--- src/rtl/period_meter.sv ---
// Zero-crossing period estimator for an offset-binary ADC sample stream.
// A hysteresis comparator squares the input. Valid samples are counted between
// accepted rising crossings. 2^AVG_LOG2 periods are averaged into one result.
// The block also reports a stable-frequency lock flag and a no-signal timeout.
module period_meter #(
    parameter int DATA_W          = 10,
    parameter int MID             = 512,
    parameter int HYST            = 16,
    parameter int CNT_W           = 20,
    parameter int AVG_LOG2        = 2,
    parameter int MIN_PERIOD      = 8,
    parameter int LOCK_TOL        = 2,
    parameter int TIMEOUT_SAMPLES = 1000000
) (
    input  logic              clk,
    input  logic              sys_rst,
    input  logic              i_valid,
    input  logic [DATA_W-1:0] input_signal,
    output logic [CNT_W-1:0]  o_period,
    output logic              o_period_valid,
    output logic              o_locked,
    output logic              o_timeout,
    output logic              o_cross
);

    localparam int ACC_W = CNT_W + AVG_LOG2;

    localparam logic [0:0] ST_IDLE = 1'b0;
    localparam logic [0:0] ST_MEAS = 1'b1;

    // Thresholds are one bit wider than the sample, so MID+HYST cannot wrap.
    localparam logic [DATA_W:0]   HI_TH    = (DATA_W+1)'(MID + HYST);
    localparam logic [DATA_W:0]   LO_TH    = (DATA_W+1)'(MID - HYST);
    localparam logic [CNT_W-1:0]  MIN_P    = CNT_W'(MIN_PERIOD);
    localparam logic [CNT_W-1:0]  TOL      = CNT_W'(LOCK_TOL);
    localparam logic [CNT_W-1:0]  TMO      = CNT_W'(TIMEOUT_SAMPLES);
    localparam logic [AVG_LOG2-1:0] N_LAST = AVG_LOG2'((2 ** AVG_LOG2) - 1);

    logic [0:0]          state_reg, state_next;
    logic                sq_reg, sq_level;
    logic [CNT_W-1:0]    cnt_reg, cnt_next;
    logic [ACC_W-1:0]    acc_reg, acc_next;
    logic [AVG_LOG2-1:0] n_reg, n_next;
    logic [CNT_W-1:0]    period_reg, period_next;
    logic                pvalid_reg, pvalid_next;
    logic                locked_reg, locked_next;
    logic                timeout_reg, timeout_next;
    logic                cross_reg, cross_next;
    // Set once a result exists to compare against; the first result after IDLE never locks.
    logic                have_prev_reg, have_prev_next;

    logic [DATA_W:0]     sample_ext;
    logic                crossing;
    logic [CNT_W-1:0]    p_cand;
    logic [ACC_W-1:0]    acc_sum;
    logic [CNT_W-1:0]    avg;
    logic [CNT_W-1:0]    diff;

    assign sample_ext = {1'b0, input_signal};
    assign p_cand     = cnt_reg + 1'b1;
    assign acc_sum    = acc_reg + {{AVG_LOG2{1'b0}}, p_cand};
    assign avg        = acc_sum[ACC_W-1:AVG_LOG2];
    assign diff       = (avg >= period_reg) ? (avg - period_reg) : (period_reg - avg);
    assign crossing   = i_valid && !sq_reg && sq_level;

    // Hysteresis comparator: the level the comparator takes on this sample.
    always_comb begin
        sq_level = sq_reg;
        if (sample_ext >= HI_TH) begin
            sq_level = 1'b1;
        end else if (sample_ext <= LO_TH) begin
            sq_level = 1'b0;
        end
    end

    // Measurement FSM: counting, averaging, lock and timeout decisions.
    always_comb begin
        state_next     = state_reg;
        cnt_next       = cnt_reg;
        acc_next       = acc_reg;
        n_next         = n_reg;
        period_next    = period_reg;
        pvalid_next    = 1'b0;
        locked_next    = locked_reg;
        timeout_next   = timeout_reg;
        cross_next     = 1'b0;
        have_prev_next = have_prev_reg;
        if (i_valid) begin
            case (state_reg)
                ST_IDLE: begin
                    if (crossing) begin
                        cnt_next     = '0;
                        cross_next   = 1'b1;
                        timeout_next = 1'b0;
                        state_next   = ST_MEAS;
                    end
                end
                default: begin
                    if (crossing && (p_cand >= MIN_P)) begin
                        // An accepted crossing beats a timeout on the same sample.
                        cnt_next   = '0;
                        cross_next = 1'b1;
                        if (n_reg != N_LAST) begin
                            acc_next = acc_sum;
                            n_next   = n_reg + 1'b1;
                        end else begin
                            period_next    = avg;
                            pvalid_next    = 1'b1;
                            acc_next       = '0;
                            n_next         = '0;
                            locked_next    = have_prev_reg && (diff <= TOL);
                            have_prev_next = 1'b1;
                        end
                    end else if (crossing) begin
                        // Glitch: too close to the last crossing, treat as an ordinary sample.
                        cnt_next = p_cand;
                    end else if (p_cand == TMO) begin
                        timeout_next   = 1'b1;
                        locked_next    = 1'b0;
                        period_next    = '0;
                        acc_next       = '0;
                        n_next         = '0;
                        cnt_next       = '0;
                        have_prev_next = 1'b0;
                        state_next     = ST_IDLE;
                    end else begin
                        cnt_next = p_cand;
                    end
                end
            endcase
        end
    end

    // State registers with synchronous reset; the comparator advances only on valid samples.
    always_ff @(posedge clk) begin
        if (sys_rst) begin
            state_reg     <= ST_IDLE;
            sq_reg        <= 1'b0;
            cnt_reg       <= '0;
            acc_reg       <= '0;
            n_reg         <= '0;
            period_reg    <= '0;
            pvalid_reg    <= 1'b0;
            locked_reg    <= 1'b0;
            timeout_reg   <= 1'b0;
            cross_reg     <= 1'b0;
            have_prev_reg <= 1'b0;
        end else begin
            if (i_valid) begin
                sq_reg <= sq_level;
            end
            state_reg     <= state_next;
            cnt_reg       <= cnt_next;
            acc_reg       <= acc_next;
            n_reg         <= n_next;
            period_reg    <= period_next;
            pvalid_reg    <= pvalid_next;
            locked_reg    <= locked_next;
            timeout_reg   <= timeout_next;
            cross_reg     <= cross_next;
            have_prev_reg <= have_prev_next;
        end
    end

    assign o_period       = period_reg;
    assign o_period_valid = pvalid_reg;
    assign o_locked       = locked_reg;
    assign o_timeout      = timeout_reg;
    assign o_cross        = cross_reg;

endmodule
--- config.mk ---
export PLATFORM = asap7
export DESIGN_NAME = period_meter
export DESIGN_NICKNAME = d
export VERILOG_FILES = /design/src/rtl/period_meter.sv
export SDC_FILE = /design/constraint.sdc
export NUM_CORES = 1
export LEC_CHECK = 0
export BUFFER_PORTS_ARGS = -buffer_cell BUFx2_ASAP7_75t_R
export CAP_MARGIN = 20
export CORE_MARGIN = 1
export CORE_UTILIZATION = 35
export CORNER = BC
export CTS_CLUSTER_SIZE = 16
export DETAILED_ROUTE_END_ITERATION = 16
export MAX_ROUTING_LAYER = M5
export PLACE_DENSITY_LB_ADDON = 0.1
export REMOVE_ABC_BUFFERS = 1
export SYNTH_ARGS = -nofsm -noshare
export SYNTH_HDL_FRONTEND = slang
export SYNTH_SLANG_ARGS = --single-unit
--- constraint.sdc ---
# times in ps, capacitances in fF
create_clock -name clk -period 1350 [get_ports clk]
set_input_delay 67.5 -clock clk [delete_from_list [all_inputs] [get_ports clk]]
set_output_delay 67.5 -clock clk [all_outputs]
set_load 3 [all_outputs]
### Yosys cells after proc, flatten, opt, wreduce, memory -nomap -nowiden

Cells that the tools add are included.
W data, S select, Z words.

* mux-type cells: 39
* bitwise operators: 3
* shifts and indexed selects: 0
* magnitude comparators: 5
* $mul: 0
* add/sub/neg operators: 5
* div/mod/pow operators: 0
* eq/ne operators: 6
* reduce and logical (&&, ||, !) cells: 14

Operator list (count)
* $mux W20: 10
* $mux W22: 4
* $sub A20 B20 Y20: 2
* $add A22 B20 Y22: 1
* $mux W1: 21
* $add A20 B1 Y20 const B: 1
* $eq A20 B20 Y1 const B: 1
* $ge A20 B20 Y1: 1
* $ge A20 B4 Y1 const B: 1
* $le A20 B2 Y1 const B: 1
* $ge A10 B10 Y1 const B: 1
* $le A10 B9 Y1 const B: 1
* $reduce_and A5 Y1: 2
* $mux W2: 4
* $ne A2 B2 Y1 const B: 4
* $logic_and A1 B1 Y1: 4
* $reduce_and A4 Y1: 1
* $reduce_bool A2 Y1: 2
* $reduce_or A4 Y1: 1
* $not A1 Y1: 3
* $reduce_bool A3 Y1: 1
* $add A2 B1 Y2 const B: 1
* $ne A2 B1 Y1 const B: 1
* $reduce_and A2 Y1: 1
* 2 further kinds: 2

* bits in read-only memories: 0
* memories kept: 0
* bits in latches: 0
* input bits: 13
* output and inout port bits: 24
* RAM bits: 0
* word-level logic and storage cells: 83
* register bits: 71

### Longest topological paths before layout

Gate-level depths: netlist of run 1.

* depth in word-level cells: 8
* mapped depth: 25

### Least setup slack after synthesis of run 1

Ideal clock, no wire load.

* kind: flip-flop to flip-flop
* from: register cnt_reg[0]
* to: register locked_reg (netlist: o_locked)
* path slack: 758.0 ps
* cell stages (with the launch flop): 25
* required time: 1335.0 ps
* library setup time: 15.0 ps
* arrival: 576.9 ps
* period minus slack after synthesis: 592.0 ps
* cell sequence: DFFHQNx1 > BUFx4f > XNOR2x2 > FAx1 > INVx1 > FAx1 > INVx1 > AO211x2 > AND5x1 > OA33x2 > OA211x2 > AOI211x1 > OA21x2 > OR3x2 > XNOR2x2 > AND5x1 > AO32x1 > BUFx6f > OR2x2 > BUFx3 > AND2x2 > OA211x2 > AND5x1 > AND5x1 > AO21x2

* word-level cells in the longest chain between the ends: 8
* elaborated cells on any way between the ends: 17
* classes of those cells: add/sub: 4; order compare: 3; eq/ne: 3; mux: 3; reduce/logical: 4

Ends and longest elaborated chain
* start, declared: line 41 `logic [CNT_W-1:0] cnt_reg, cnt_next;`
* start signal, assigned: line 153 `cnt_reg <= cnt_next;`
* $add A20 B1 Y20 *: line 60 `assign p_cand = cnt_reg + 1'b1;`
* $add A22 B20 Y22: line 61 `assign acc_sum = acc_reg + {{AVG_LOG2{1'b0}}, p_cand};`
* $sub A20 B20 Y20 or $ge A20 B20 Y1 (tied branches): line 63 `assign diff = (avg >= period_reg) ? (avg - period_reg) : (period_reg - avg);`
* $mux W20: line 63
* $le A20 B2 Y1: line 111 `locked_next = have_prev_reg && (diff <= TOL);`
* $logic_and A1 B1 Y1: line 111
* $mux W1: line 103 `if (n_reg != N_LAST) begin`
* $mux W1: line 99 `if (crossing && (p_cand >= MIN_P)) begin`
* end signal, assigned: line 158 `locked_reg <= locked_next;`
* end, declared: line 46 `logic locked_reg, locked_next;`

Mark *: on every way between the ends. The rest lies on a longest branch, timed or not. The select of a mux whose other input is x is not followed.
A chain may end at the register's enable or synchronous reset.

### Worst setup path in the final report of run 1

* from: register cnt_reg[4]
* to: register locked_reg (netlist: o_locked)

Same word-level chain as after synthesis.

==> metrics.csv, run 1 <==
metric;value;unit
Final period util;51.7;%
# IOs;37;
register area share after synthesis;16.6;%
overall routing resource usage;11.6;%
Fmax;1430;MHz
slew at the pin closest to its max-slew limit;184;ps
RD Place Congestion;0.654;
total gr overflow;0;
final antenna-violating net count;0;
htree depth;3;
drt via density;8.18;
DR pass1 iterations;4;
class of the worst hold path;reg -> reg;
DR WL/cell;2.80;um
Clock Latency Late Sink;50;ps
CTS tree;built;
skew final;3.74;ps
CP arrival;742;ps
CORE AREA;351;sq um
area growth from synthesis to layout;2.09;%
Num CTS Buffers;9;
Worst setup EP type;register;
share of cells above drive strength 1;39.8;%
RSZ-0062 raised after global routing;no;
Post-synth top flop;DFFHQNx1;
DIE WIDTH;20.9;um
Routed WL;3190;um
die area;437;sq um
CP startpoint kind;register;
Max Cap Viol;0;
Clock Tree Root;BUFx4;
M3 wire length;1540;um
worst endpoint required time;1394;ps
buffer count from post-CTS setup fixing;0;
Final Hold Fails;0;
cts repair resizes;0;
first-pass GRT wire length;4790;um
reg2reg start;cnt_reg[4];
Net count, final;1013;
Antenna Cells;0;
DR iter-0 viols;212;
number of global-route vias before repair;8284;
Die Y;20.9;um
Core Rows;69;
Clk pin slew, worst setup/hold paths;18;ps
Power Density;1170;nW/um^2
Final TNS setup;0;ps
Setup CP Type;reg -> reg;
max reg flops;22;
Leakage;91.1;nW
M2 WL;1460;um
Avg Inst Size Synth;0.123;sq um
pin count of the biggest net entering global routing;35;
relative slew slack;42.4;%
Worst Setup SP;cnt_reg[4];
via count;9329;
Synth Warn #;1;
Final Power;0.150;mW
post-synthesis register bit count;71;
Gate Count Post-Synth;1018;
Post-Syn Area;125;sq um
dpl hpwl;2480;um
Fill cells;1782;
hold buffers post-CTS;0;
r2r setup slk;651;ps
Max Transition Viols Final;0;
initial core utilization;35.6;%
status;finished clean;
PortBufs;36;
Crit Path Max Fanout;23;
Residual DRC;0;
R2R depth;17;
asr flop ratio synth;0;%
Max VDD drop;0.575;mV
Final setup viols;0;
Max Buffers Root-to-Sink;2;
CTS Sinks;71;
Yosys cell types;52;
Critical R2R Capture;o_locked;
M4 WL;146;um
min cycle time layout;699;ps
Setup crit end;o_locked;
[placed cells by master (no fill, tap or decap), types with 30 or more instances in the layout]
| master | synthesis | final |
|---|---|---|
| AND2x2 | 80 | 80 |
| XNOR2x2 | 73 | 73 |
| DFFHQNx1 | 71 | 71 |
| OAI22x1 | 37 | 37 |
| NAND2x1 | 48 | 48 |
| OR3x1 | 48 | 48 |
| OA21x2 | 43 | 43 |
| BUFx2 | 51 | 37 |
| INVx1 | 80 | 80 |
| OAI21x1 | 31 | 31 |
| AO21x1 | 43 | 43 |
| OR2x2 | 30 | 30 |
| NOR2x1 | 49 | 49 |
[per-stage QoR]
stage / util [%] / area, sq um / instances / hold WS [ps] / worst slack (ps)
final: 36.4 / 128 / 1141 / 35.6 / 651
after global routing: 36.4 / 128 / 1141 / 36.3 / 635
after CTS: 36.4 / 128 / 1141 / 35.8 / 663
after global placement: 35.8 / 126 / 1125 / 35.2 / 665
after detailed placement: 35.8 / 126 / 1125 / 35.6 / 659
after floorplan: - / 119 / 948 / 34.5 / 676
[cell usage after synthesis (3+ instances only)]
cell type	number	share of area [%]
NAND3x1	3	0.38
OR4x1	28	2.3
OA33x2	8	0.93
OR5x1	8	0.75
DFFHQNx1	71	17
AO221x1	9	1.0
OA21x2	43	3.5
AOI21x1	23	2.1
NAND2x1	48	3.4
BUFx3	8	0.56
BUFx4f	5	0.47
OR3x1	48	3.4
OR2x2	30	2.1
XNOR2x2	73	9.4
OA211x2	27	2.5
AO21x1	43	3.0
AND5x1	10	0.93
OAI21x1	31	2.9
OA22x2	3	0.35
AO31x2	4	0.75
BUFx12f	3	0.63
OA31x2	14	2.4
AOI211x1	21	2.9
AOI22x1	5	0.58
INVx1	80	2.8
AND3x1	25	1.7
AO22x1	9	0.94
AND4x1	23	1.9
BUFx2	51	3.0
XOR2x2	17	2.2
MAJx2	21	2.2
OAI22x1	37	4.3
AND2x2	80	5.6
NOR2x1	49	3.4
AO32x1	13	1.2
NOR3x1	15	1.9
AO211x2	11	2.1
[cell families after synthesis]
logic type / count (synthesis) / synth area share (%)
buf+inv: 150 / 7.74
xor+xnor: 92 / 11.8
simple gates: 375 / 29.0
compound gates: 307 / 32.4
flops: 71 / 16.6
fa+ha+maj: 23 / 2.53
[how the worst min path moves through the flow]
| stage | end | startpoint | cells after the start |
|---|---|---|---|
| 3_3_place_gp | o_period[5] | o_period[5] | 1 |
| 4_1_cts | o_period[7] | o_period[7] | 1 |
| 2_1_floorplan | o_period[5] | o_period[5] | 1 |
| 5_1_grt | state_reg | i_valid | 3 |
| 6_report | o_period[5] | o_period[5] | 1 |
| 3_5_place_dp | o_period[7] | o_period[7] | 1 |
[critical path: stages, from the launching register on]
cell      delay [ps]
DFFHQNx1          68
OR4x1             92
OR4x1             59
OA211x2           30
AO221x1           42
OR4x1             34
OAI21x1           16
AO221x1           29
NOR3x2            22
XNOR2x2           29
AND5x1            27
AO32x1            57
NOR2x2            46
OA21x2            32
XNOR2x2           21
AND4x1            22
AND5x1            28
AO21x2            16
[cell type report]
cell class                      count  area (sq um)  area share [%]
Timing Repair Buffer               39          2.89            2.26
Clock buffer                       15          1.81            1.42
Inverter                           80          3.50            2.74
Clock inverter                      1        0.0729          0.0571
Tap cell                          138          4.02            3.15
Multi-Input combinational cell    797          94.7            74.2
Sequential cell                    71          20.7            16.2
[routing by layer]
metal  global-route usage (%)  vias up  part of all wire [%]
M2                       22.3     5311                    46
M1                          -     3647                     -
M3                       17.4      331                    48
M4                       1.36       40                   4.6
M7                          -        -                     0
M5                       1.91        0                   1.5
M6                          -        0                     0
[power breakdown]
part	internal, mW	switching, mW
Sequential	0.0792	0.000344
Combinational	0.00178	0.00471
Clock	0.0324	0.0311
Total	0.113	0.0361
Note: power is estimated with default switching activity, not from simulation.
==> inputs of run 2 (changes only) <==
==> constraint.sdc (replaced) <==
# times in ps, capacitances in fF
create_clock -name clk -period 610 [get_ports clk]
set_input_delay 30.5 -clock clk [delete_from_list [all_inputs] [get_ports clk]]
set_output_delay 30.5 -clock clk [all_outputs]
set_load 3 [all_outputs]
==> metrics.csv, run 2 (same netlist as run 1, synthesis figures left out) <==
metric;value;unit
slowest cell on the critical path;DFFHQNx2;
CTS tree;built;
# IOs;37;
htree depth;3;
Util after Layout;37.1;%
share of cells above drive strength 1;41.6;%
Setup CP Type;reg -> reg;
CP delay by family, top;compound AO/OA/AOI/OAI gates;
RD Place Congestion;0.619;
CP startpoint kind;register;
CTS Sinks;71;
initial core utilization;35.6;%
Final Hold Fails;0;
dpl hpwl;2520;um
DR pass1 iterations;4;
area growth from synthesis to layout;4.11;%
Net count, final;1040;
skew final;3.92;ps
Residual DRC;0;
M3 wire length;1530;um
DIE WIDTH;20.9;um
Fill cells;1781;
Clock Tree Root;BUFx4;
Num CTS Buffers;9;
Leakage;95.1;nW
Clk pin slew, worst setup/hold paths;18;ps
relative slew slack;44.5;%
CORE AREA;351;sq um
Antenna Cells;0;
Max VDD drop;1.06;mV
die area;437;sq um
Final setup viols;0;
Final period util;97.4;%
placed cell areas;128;sq um
uppermost routed layer;M5;
Max Cap Viol;0;
hold buffers post-CTS;0;
DR WL/cell;2.73;um
Max Transition Viols Final;0;
PortBufs;36;
fin cells;1168;
buffers and inverters on the worst path;3;
Max Buffers Root-to-Sink;2;
Die Y;20.9;um
slew at the pin closest to its max-slew limit;178;ps
first-pass GRT wire length;4810;um
overall routing resource usage;11.6;%
status;finished clean;
Clock Latency Late Sink;51;ps
max reg flops;22;
DR iter-0 viols;223;
min cycle time layout;594;ps
CP arrival;637;ps
via count;9366;
M4 WL;114;um
total gr overflow;0;
number of global-route vias before repair;8359;
Fmax;1680;MHz
most frequent cells in the layout;INVx1 (80), AND2x2 (80), XNOR2x2 (73), DFFHQNx1 (70), NOR2x1 (49);
max incr delay on CP;52;ps
class of the worst hold path;in -> reg;
Crit Path Max Fanout;12;
Finished Cell Area;130;sq um
cell count after placement;1150;
RSZ-0062 raised after global routing;no;
drt via density;8.02;
final antenna-violating net count;0;
Power Density;2570;nW/um^2
worst endpoint required time;653;ps
Core Rows;69;
Routed WL;3190;um
Worst setup EP type;register;
most frequent CP cell;AND5x1;
M2 WL;1480;um
pin count of the biggest net entering global routing;33;
crit path cell chain;XNOR2x2 > FAx1 > INVx1 > FAx1 > INVx1 > AO211x2 > AND5x1 > OA33x2 > OA211x2 > AOI211x1 > OA21x2 > OR3x2 > XNOR2x2 > AND5x1 > AO32x2 > BUFx4f > OA211x2 > AOI21x1 > AND5x2 > AND4x1 > AND5x1 > AO21x2;
[run 2: report_power, final]
| group | internal [mW] | leakage (nW) | switching [mW] | total, mW |
|---|---|---|---|---|
| clock | 0.0718 | 1.49 | 0.0717 | 0.144 |
| combinational | 0.00409 | 81.9 | 0.0107 | 0.0149 |
| sequential | 0.175 | 11.8 | 0.000511 | 0.176 |
[run 2: layer usage]
layer | vias up | track usage [%]
M4 | 41 | 1.19
M5 | 0 | 1.98
M3 | 305 | 17.4
M6 | 0 | -
M2 | 5318 | 22.6
M1 | 3702 | -
M7 | - | -
[run 2: worst paths after layout]
kind                            cells after the start          end        start  slack [ps]
worst max-delay path                               22     o_locked   cnt_reg[0]          16
worst max register to register                     22     o_locked   cnt_reg[0]          16
worst min-delay path                                3    state_reg      i_valid           4
worst min register to register                      1  o_period[5]  o_period[5]          36
[run 2: worst register-to-register path: cells and delay by family, from the launching register on]
kind / cells / stage delay [ps]
AO/OA/AOI/OAI: 9 / 223
AND/OR/NAND/NOR: 6 / 164
buffers and inverters: 3 / 58
XOR/XNOR: 2 / 55
flip-flops: 1 / 52
adder cells (fa/ha/maj): 2 / 37
[run 2: timing repair]
action,in CTS,in global routing
gates resized for setup,0,4
hold endpoints to repair,0,0
setup buffers,0,1
endpoints found under the setup margin,0,1
[run 2: per-stage QoR]
stage          worst slack [ps]  hold slack (ps)  TNS, ps  power (mW)
2_1_floorplan             -63.7             25.2    -63.7       0.192
3_3_place_gp               9.49             35.3        0       0.198
3_5_place_dp               5.71             35.6        0       0.198
4_1_cts                    10.1           0.0443        0       0.337
5_1_grt                    1.05            0.952        0       0.344
6_report                   15.9             3.73        0       0.334
[run 2: area by class of cell]
| cell class | instances | area (sq um) | share of cell area, % |
|---|---|---|---|
| Inverter | 80 | 3.50 | 2.69 |
| Clock inverter | 1 | 0.0729 | 0.0560 |
| Multi-Input combinational cell | 798 | 94.9 | 72.8 |
| Tap cell | 138 | 4.02 | 3.09 |
| Clock buffer | 15 | 1.81 | 1.39 |
| Sequential cell | 71 | 20.7 | 15.9 |
| Timing Repair Buffer | 65 | 5.25 | 4.03 |
==> inputs of run 3 (changes only) <==
--- a/config.mk
+++ b/config.mk
@@ -10,6 +10,7 @@
 export CORE_MARGIN = 1
 export CORE_UTILIZATION = 35
 export CORNER = BC
+export CTS_BUF_LIST = BUFx8_ASAP7_75t_R
 export CTS_CLUSTER_SIZE = 16
 export DETAILED_ROUTE_END_ITERATION = 16
 export MAX_ROUTING_LAYER = M5
==> metrics.csv, run 3 (same netlist as run 1, synthesis figures left out) <==
metric;value;unit
total gr overflow;0;
first-pass GRT wire length;4810;um
reg2reg start;cnt_reg[0];
most common cell after layout, fill and taps aside;INVx1;
crit path cell chain;XNOR2x2 > FAx1 > INVx1 > FAx1 > INVx1 > AO211x2 > AND5x1 > OA33x2 > OA211x2 > AOI211x1 > OA21x2 > OR3x2 > XNOR2x2 > AND5x1 > AO32x2 > BUFx4f > OA211x2 > AOI21x1 > AND5x2 > AND4x1 > AND5x1 > AO21x2;
via count;9411;
final setup margin;14.5;ps
Min Hold Slack;12.2;ps
Power Density;2730;nW/um^2
slew at the pin closest to its max-slew limit;175;ps
most frequent CP cell;AND5x1;
Final setup viols;0;
clock share of power;46.2;%
fin cells;1168;
CORE AREA;351;sq um
Net count, final;1040;
Die Y;20.9;um
CTS Sinks;71;
M2 WL;1480;um
Clk pin slew, worst setup/hold paths;12;ps
dpl hpwl;2520;um
DR pass1 iterations;4;
R2R depth;22;
register share of total power;49.6;%
Comb pwr share;4.2;%
# IOs;37;
Place WS;5.71;ps
CP Depth;22;
DR WL/cell;2.73;um
M3 wire length;1540;um
pin count of the biggest net entering global routing;33;
DIE WIDTH;20.9;um
Max Transition Viols Final;0;
Critical R2R Capture;o_locked;
Max VDD drop;1.17;mV
Setup crit end;o_locked;
Hold Path Depth;3;
Clock Tree Root;BUFx8;
Psw;0.0850;mW
Core Rows;69;
Setup CP Type;reg -> reg;
min cycle time layout;596;ps
internal power;0.271;mW
max incr delay on CP;51;ps
Max Cap Viol;0;
die area;437;sq um
class of the worst hold path;in -> reg;
overall routing resource usage;11.6;%
Final period util;97.6;%
Routed WL;3190;um
buffers and inverters on the worst path;3;
CP arrival;631;ps
final antenna-violating net count;0;
Sw Ratio;23.9;%
RSZ-0062 raised after global routing;no;
Residual DRC;0;
CTS tree;built;
Crit Path Max Fanout;12;
CP delay by family, top;compound AO/OA/AOI/OAI gates;
relative slew slack;45.2;%
drt via density;8.06;
skew final;2.62;ps
share of cells above drive strength 1;41.5;%
slowest cell on the critical path;DFFHQNx2;
status;finished clean;
Leakage;95.6;nW
most frequent cells in the layout;INVx1 (81), AND2x2 (80), XNOR2x2 (73), DFFHQNx1 (70), NOR2x1 (49);
Max Buffers Root-to-Sink;2;
Fill cells;1779;
r2r setup slk;14;ps
Antenna Cells;0;
CP startpoint kind;register;
Final Power;0.356;mW
area growth from synthesis to layout;4.48;%
number of global-route vias before repair;8352;
M4 WL;121;um
max reg flops;22;
initial core utilization;35.6;%
PortBufs;36;
Clock Latency Late Sink;43;ps
Worst Setup SP;cnt_reg[0];
hold buffers post-CTS;0;
Fmax;1680;MHz
Final Hold Fails;0;
Num CTS Buffers;9;
Worst setup EP type;register;
RD Place Congestion;0.619;
DR iter-0 viols;225;
cell count after placement;1150;
htree depth;3;
Util after Layout;37.2;%
worst endpoint required time;645;ps
-- run 3: cell count changes in the layout (fill, tap and decap cells not counted), sizes merged --
cell and delta:
INV +3, BUF -3
-- run 3: repair_timing --
item | 4_1_cts | 5_1_grt
setup buffers | 0 | 1
endpoints found under the setup margin | 0 | 1
resized for setup | 0 | 4
-- run 3: metrics by stage --
step           instance area (sq um)  TNS, ps
2_1_floorplan                    119    -63.7
3_3_place_gp                     128        0
3_5_place_dp                     128        0
4_1_cts                          130        0
5_1_grt                          131        0
6_report                         131        0
-- run 3: per-layer routing --
layer,part of all wire (%),up-vias,track usage (%)
M1,-,3703,-
M2,46,5344,22.6
M3,48,327,17.3
M4,3.8,37,1.22
M5,1.6,0,1.98
M6,0,0,-
M7,0,-,-
-- run 3: power groups by stage --
stage | combinational (mW) | clock, mW | sequential (mW)
after floorplan | 0.00917 | 0 | 0.183
after global placement | 0.0151 | 0 | 0.182
after global routing | 0.0157 | 0.174 | 0.177
final | 0.0149 | 0.165 | 0.177
after detailed placement | 0.0151 | 0 | 0.183
after CTS | 0.0151 | 0.168 | 0.177
-- run 3: how the worst min path moves through the flow --
stage,start,endpoint,slack (ps)
finish,i_valid,state_reg,12
global route,i_valid,state_reg,11
CTS,i_valid,state_reg,10
detailed placement,o_period[5],o_period[5],36
global placement,o_period[5],o_period[5],35
floorplan,sys_rst,cnt_reg[4],25
-- run 3: final cells by class --
type / count / area (sq um) / area share [%]
sequential: 71 / 20.7 / 15.9
clock buffer: 12 / 2.10 / 1.61
clock inverter: 4 / 0.233 / 0.179
multi-input combinational: 798 / 94.9 / 72.6
inverter: 80 / 3.50 / 2.68
timing repair buffer: 65 / 5.25 / 4.02
tap: 138 / 4.02 / 3.08
-- run 3: worst register-to-register path, stage delays in order (launching register included) --
cell	delay, ps
DFFHQNx2	51
XNOR2x2	29
FAx1	16
INVx1	18
FAx1	21
INVx1	15
AO211x2	19
AND5x1	36
OA33x2	26
OA211x2	27
AOI211x1	33
OA21x2	28
OR3x2	32
XNOR2x2	26
AND5x1	19
AO32x2	37
BUFx4f	25
OA211x2	29
AOI21x1	11
AND5x2	30
AND4x1	21
AND5x1	26
AO21x2	16
